File: src/rtl/vga_line_prefetch.sv
// vga_line_prefetch: prefetches one 1bpp line from SRAM ahead of display into a double-buffered line store (VGA_PREFETCH_BITREV_EN bit-reverses captured words)
module vga_line_prefetch #(
  parameter int WORDS_PER_LINE = 20,
  parameter int LINES = 480,
  parameter int FB_BASE = 0
) (
  input  logic        clk,
  input  logic        nrst,
  input  logic        frame_start,
  input  logic        line_done,
  input  logic [4:0]  rd_word_idx,
  output logic [31:0] rd_word,
  output logic        line_ready,
  output logic        underrun,
  input  logic [31:0] SRAM_data_in,
  input  logic        SRAM_busy,
  output logic [31:0] word_address_dest,
  output logic [3:0]  byte_select,
  output logic        read_en
);
  typedef enum logic [1:0] {IDLE, FETCH, FULL} state_t;
  localparam logic [4:0] WPL = 5'(WORDS_PER_LINE);
  localparam logic [4:0] LAST = 5'(WORDS_PER_LINE - 1);
  localparam logic [8:0] NLINES = 9'(LINES);
  state_t state_q, state_d;
  logic sel_q, sel_d, front_valid_q, front_valid_d, underrun_q, underrun_d;
  logic [8:0] fetch_line_q, fetch_line_d, next_line;
  logic [4:0] idx_q, idx_d;
  logic [31:0] rd_word_q, rd_word_d, cap_word;
  logic [31:0] buf_q [2][WORDS_PER_LINE];
  logic [31:0] buf_d [2][WORDS_PER_LINE];
`ifdef VGA_PREFETCH_BITREV_EN
  always_comb cap_word = {<<{SRAM_data_in}};
`else
  always_comb cap_word = SRAM_data_in;
`endif
  always_comb begin
    state_d = state_q;
    sel_d = sel_q;
    front_valid_d = front_valid_q;
    fetch_line_d = fetch_line_q;
    idx_d = idx_q;
    buf_d = buf_q;
    underrun_d = 1'b0;
    next_line = fetch_line_q + 9'd1;
    rd_word_d = (front_valid_q && rd_word_idx < WPL) ? buf_q[sel_q][rd_word_idx] : '0;
    if (frame_start) begin
      fetch_line_d = '0;
      idx_d = '0;
      front_valid_d = 1'b0;
      state_d = FETCH;
    end else if (state_q == FETCH) begin
      if (line_done) begin
        underrun_d = 1'b1;
        front_valid_d = 1'b0;
      end
      if (!SRAM_busy) begin
        buf_d[~sel_q][idx_q] = cap_word;
        idx_d = (idx_q == LAST) ? '0 : idx_q + 5'd1;
        state_d = (idx_q == LAST) ? FULL : FETCH;
      end
    end else if (state_q == FULL) begin
      if (line_done || !front_valid_q) begin
        sel_d = ~sel_q;
        front_valid_d = 1'b1;
        fetch_line_d = next_line;
        state_d = (next_line < NLINES) ? FETCH : IDLE;
      end
    end else if (line_done && fetch_line_q >= NLINES) begin
      front_valid_d = 1'b0;
    end
  end
  always_ff @(posedge clk or negedge nrst) begin
    if (!nrst) begin
      state_q <= IDLE;
      sel_q <= 1'b0;
      front_valid_q <= 1'b0;
      fetch_line_q <= '0;
      idx_q <= '0;
      rd_word_q <= '0;
      underrun_q <= 1'b0;
      buf_q <= '{default: '0};
    end else begin
      state_q <= state_d;
      sel_q <= sel_d;
      front_valid_q <= front_valid_d;
      fetch_line_q <= fetch_line_d;
      idx_q <= idx_d;
      rd_word_q <= rd_word_d;
      underrun_q <= underrun_d;
      buf_q <= buf_d;
    end
  end
  assign read_en = state_q == FETCH;
  assign byte_select = {4{read_en}};
  assign word_address_dest = read_en ? 32'(FB_BASE) + 32'(fetch_line_q) * 32'(WORDS_PER_LINE) + 32'(idx_q) : '0;
  assign rd_word = rd_word_q;
  assign line_ready = front_valid_q;
  assign underrun = underrun_q;
endmodule

File: config.mk
export PLATFORM = asap7
export DESIGN_NAME = vga_line_prefetch
export DESIGN_NICKNAME = d
export VERILOG_FILES = /design/src/rtl/vga_line_prefetch.sv
export SDC_FILE = /design/constraint.sdc
export NUM_CORES = 2
export LEC_CHECK = 0
export BUFFER_PORTS_ARGS = -buffer_cell BUFx4_ASAP7_75t_R
export CORE_MARGIN = 1
export CORE_UTILIZATION = 50
export CORNER = BC
export CTS_BUF_LIST = BUFx16f_ASAP7_75t_R
export CTS_CLUSTER_SIZE = 28
export DETAILED_ROUTE_END_ITERATION = 7
export PLACE_DENSITY = 0.64
export SLEW_MARGIN = 20
export SYNTH_ARGS = -nofsm -noshare
export SYNTH_HDL_FRONTEND = slang
export SYNTH_SLANG_ARGS = --single-unit
File: constraint.sdc
# times in ps, capacitances in fF
create_clock -name clk -period 600 [get_ports clk]
set_clock_uncertainty 5 [all_clocks]
set_input_delay 90 -clock clk [delete_from_list [all_inputs] [get_ports clk]]
set_output_delay 90 -clock clk [all_outputs]
set_load 5 [all_outputs]
==> flow_summary.json <==
{
  "status": "completed",
  "syn_avg_cell_area_um2": 0.1389,
  "antenna-diode-count": 0,
  "fp.dieArea_mm2": 0.002239,
  "drt_pass1_iterations": 6,
  "startpoint_type": "flip-flop",
  "cts_made_buffers": 71,
  "r2r_slack_ps": 183,
  "timing.final.crit_share": 0.8611,
  "ios": 113,
  "clockRootBuffer": "BUFx16f",
  "syn_to_final_growth_pct": 6.996,
  "cp_slowest_stage_delay_ps": 75,
  "clockBufferDepth": 3,
  "critical_path.max_fanout": 12,
  "critPathMostFrequentCell": "XNOR2x2",
  "setup_viol": 0,
  "leakage_nw": 577.9,
  "grt_usage": 0.1333,
  "totalPowerFinal_mw": 8.977,
  "synthCells": 7390,
  "ant_nets": 0,
  "rr_startpoint": "sel_q$_DFFE_PN0P_",
  "synth_top_flop_cell": "DFFASRHQNx1",
  "fin_tns_setup_ps": 0,
  "yosys_warnings": 1,
  "worstHoldStart": "line_done",
  "cts.sinks": 1331,
  "vias": 71490,
  "synth_area_mm2": 0.001027,
  "vias_per_cell": 8.080,
  "fmax_ghz": 1.936,
  "die-width_um": 47.32,
  "fp.coreArea_mm2": 0.002040,
  "wl_per_cell_um": 2.888,
  "p_per_area_mw_per_mm2": 8171,
  "synth_seq_cells": 1331,
  "final_nets": 8421,
  "io_buffers": 94,
  "grt_pass1_vias": 61740,
  "crit_end": "word_address_dest[12]",
  "min_period_ps": 516.6,
  "drv_slew": 0,
  "critPathKind": "reg2out",
  "layout-drive-gt1-share": 0.1451,
  "cts_tree": "done",
  "max-vdd-ir-drop_mv": 3.593,
  "worst_slew_pin_slew_ps": 288.6,
  "rr_worst_depth": 8,
  "rr_endpoint": "rd_word[7]$_DFF_PN0_",
  "end_kind": "output pin",
  "cts.clk_slew.worst_paths_ps": 13,
  "utilization": 0.5384,
  "drc": 0,
  "drv_cap": 0,
  "hold_class": "in2reg",
  "drt_iter0_drc": 2206,
  "post_cts_resized": 0,
  "hold_viol": 0,
  "crit_path_top_delay_cell": "DFFASRHQNx1",
  "grt_pass1_wl_um": 37540,
  "synthDistinctLibCells": 42,
  "async_reset_ff_frac": 1.000,
  "clock_latency_ps": 77,
  "start_util": 0.5032,
  "routed_wl_um": 25550,
  "rows": 167,
  "grt_max_degree": 122,
  "cts_max_level": 3,
  "crit_start": "fetch_line_q[3]$_DFFE_PN0P_",
  "cp.required_ps": 505,
  "rsz0062_at_grt": "no",
  "place_hpwl_um": 15150,
  "gp_congestion": 0.5734,
  "crit_chain": "XNOR2x2, OR3x1, FAx1, AO22x1, AOI22x1, XNOR2x2, AND3x2, AND4x1, XOR2x1, AND2x4, BUFx4",
  "ys_seq_area_frac": 0.4914,
  "crit_arrival_ps": 422,
  "grt.overflow.total": 0,
  "slew-limit-headroom": 0.09825,
  "fp.dieH_um": 47.32,
  "hold_depth": 2
}
stage by stage:
stage / setup slack, ps / instances / area (µm²) / hold slack [ps]
6_report: 83.36 / 8848 / 1099 / 26.25
2_1_floorplan: 203.2 / 8737 / 1086 / 42.56
3_5_place_dp: 164.6 / 8713 / 1069 / 44.08
3_3_place_gp: 162.7 / 8713 / 1069 / 44.19
4_1_cts: 65.62 / 8843 / 1097 / 7.127
5_1_grt: 64.89 / 8848 / 1099 / 17.51
registers in the layout (all words and copies together), names as in the netlist:
register and cells:
buf_q 1280, rd_word 32, fetch_line_q 9, idx_q 5, state_q 2, line_ready 1, sel_q 1, underrun 1
timing repair:
item	4_1_cts	5_1_grt
hold buffers	3	0
endpoints found under the hold margin	10	0
setup buffers	0	0
synthesized netlist by cell type (2+ instances only):
library cell | n | area share
OR3x1 | 390 | 0.033
OA22x2 | 3 | 0.00043
AND4x1 | 5 | 0.00050
INVx1 | 675 | 0.029
OR5x1 | 3 | 0.00034
AND2x2 | 77 | 0.0066
DFFASRHQNx1 | 1331 | 0.49
AO32x1 | 2 | 0.00023
OA211x2 | 626 | 0.071
OR4x1 | 2 | 0.00020
NOR2x2 | 19 | 0.0027
BUFx4f | 21 | 0.0024
AO21x1 | 1315 | 0.11
BUFx6f | 52 | 0.0074
NAND2x1 | 626 | 0.053
FAx1 | 3 | 0.00060
OA21x2 | 28 | 0.0028
AOI22x1 | 2 | 0.00028
OR2x2 | 7 | 0.00060
INVx2 | 2 | 0.00011
NOR2x1 | 1295 | 0.11
OAI21x1 | 26 | 0.0030
BUFx2 | 533 | 0.038
AOI21x1 | 4 | 0.00045
AND3x1 | 163 | 0.014
XOR2x2 | 8 | 0.0012
AO22x1 | 2 | 0.00026
BUFx3 | 113 | 0.0096
XNOR2x2 | 19 | 0.0030
AO33x2 | 26 | 0.0037
where the power goes:
part	leakage (nW)	internal, mW	switching (mW)
Clock	26.4	1.17	1.23
Sequential	168	3.45	0.301
Combinational	383	1.52	1.30
Total	578	6.14	2.83
kinds of logic after synthesis:
kind of cell,after synthesis,share of synthesized area
xor gates and xnor gates,28,0.004388
AOI/OAI and AO/OA,2036,0.1946
and+or+nand+nor,2593,0.2227
adders and majority gates,4,0.0007242
other,2,0.00008520
buffers and inverters,1396,0.08611
DFF,1331,0.4914
cell usage in the layout (no fill, tap or decap), types with 26 or more instances in the layout:
master / n
NOR2x1: 1294
OAI21x1: 26
BUFx6f: 66
AO21x1: 1315
BUFx4: 92
OA211x2: 626
NAND2x1: 626
TIEHIx1: 1331
AO33x2: 26
OA21x2: 28
AND3x1: 159
OR3x1: 390
INVx1: 694
BUFx16f: 80
BUFx3: 117
DFFASRHQNx1: 1331
AND2x2: 77
layout make-up:
type / instances / area [µm²]
fillers: 10850 / 941.8
flip-flops and latches: 1331 / 504.6
multi-input cells: 4661 / 434.0
tie cells: 1349 / 59.01
repair buffers: 285 / 31.54
inverters: 677 / 29.71
clock buffers: 75 / 24.06
well taps: 418 / 12.19
clock inverters: 52 / 3.499
critical path: cells and delay by family, from the launching register on:
kind            cells  cell delay [ps]
simple gates        4               95
xor+xnor            3               82
flops               1               75
compound gates      2               41
fa+ha+maj           1               29
buf+inv             1               20
per-layer routing:
layer  vias to the layer above  GRT usage  wire length, µm
M1                       24780          -                -
M2                       41570     0.3309             9340
M3                        4830     0.2771            12670
M4                         303    0.02915             3092
M5                           4    0.01611              440
M6                           0          0                4
M7                           -          0                0
worst min path at each step:
stage / to / slack [ps]
5_1_grt: underrun$_DFF_PN0_ / 18
3_5_place_dp: buf_q[0]$_DFFE_PN0P_ / 44
6_report: underrun$_DFF_PN0_ / 26
3_3_place_gp: buf_q[1198]$_DFFE_PN0P_ / 44
2_1_floorplan: buf_q[0]$_DFFE_PN0P_ / 43
4_1_cts: underrun$_DFF_PN0_ / 7
No activity file was read; power rests on OpenSTA's default activity.
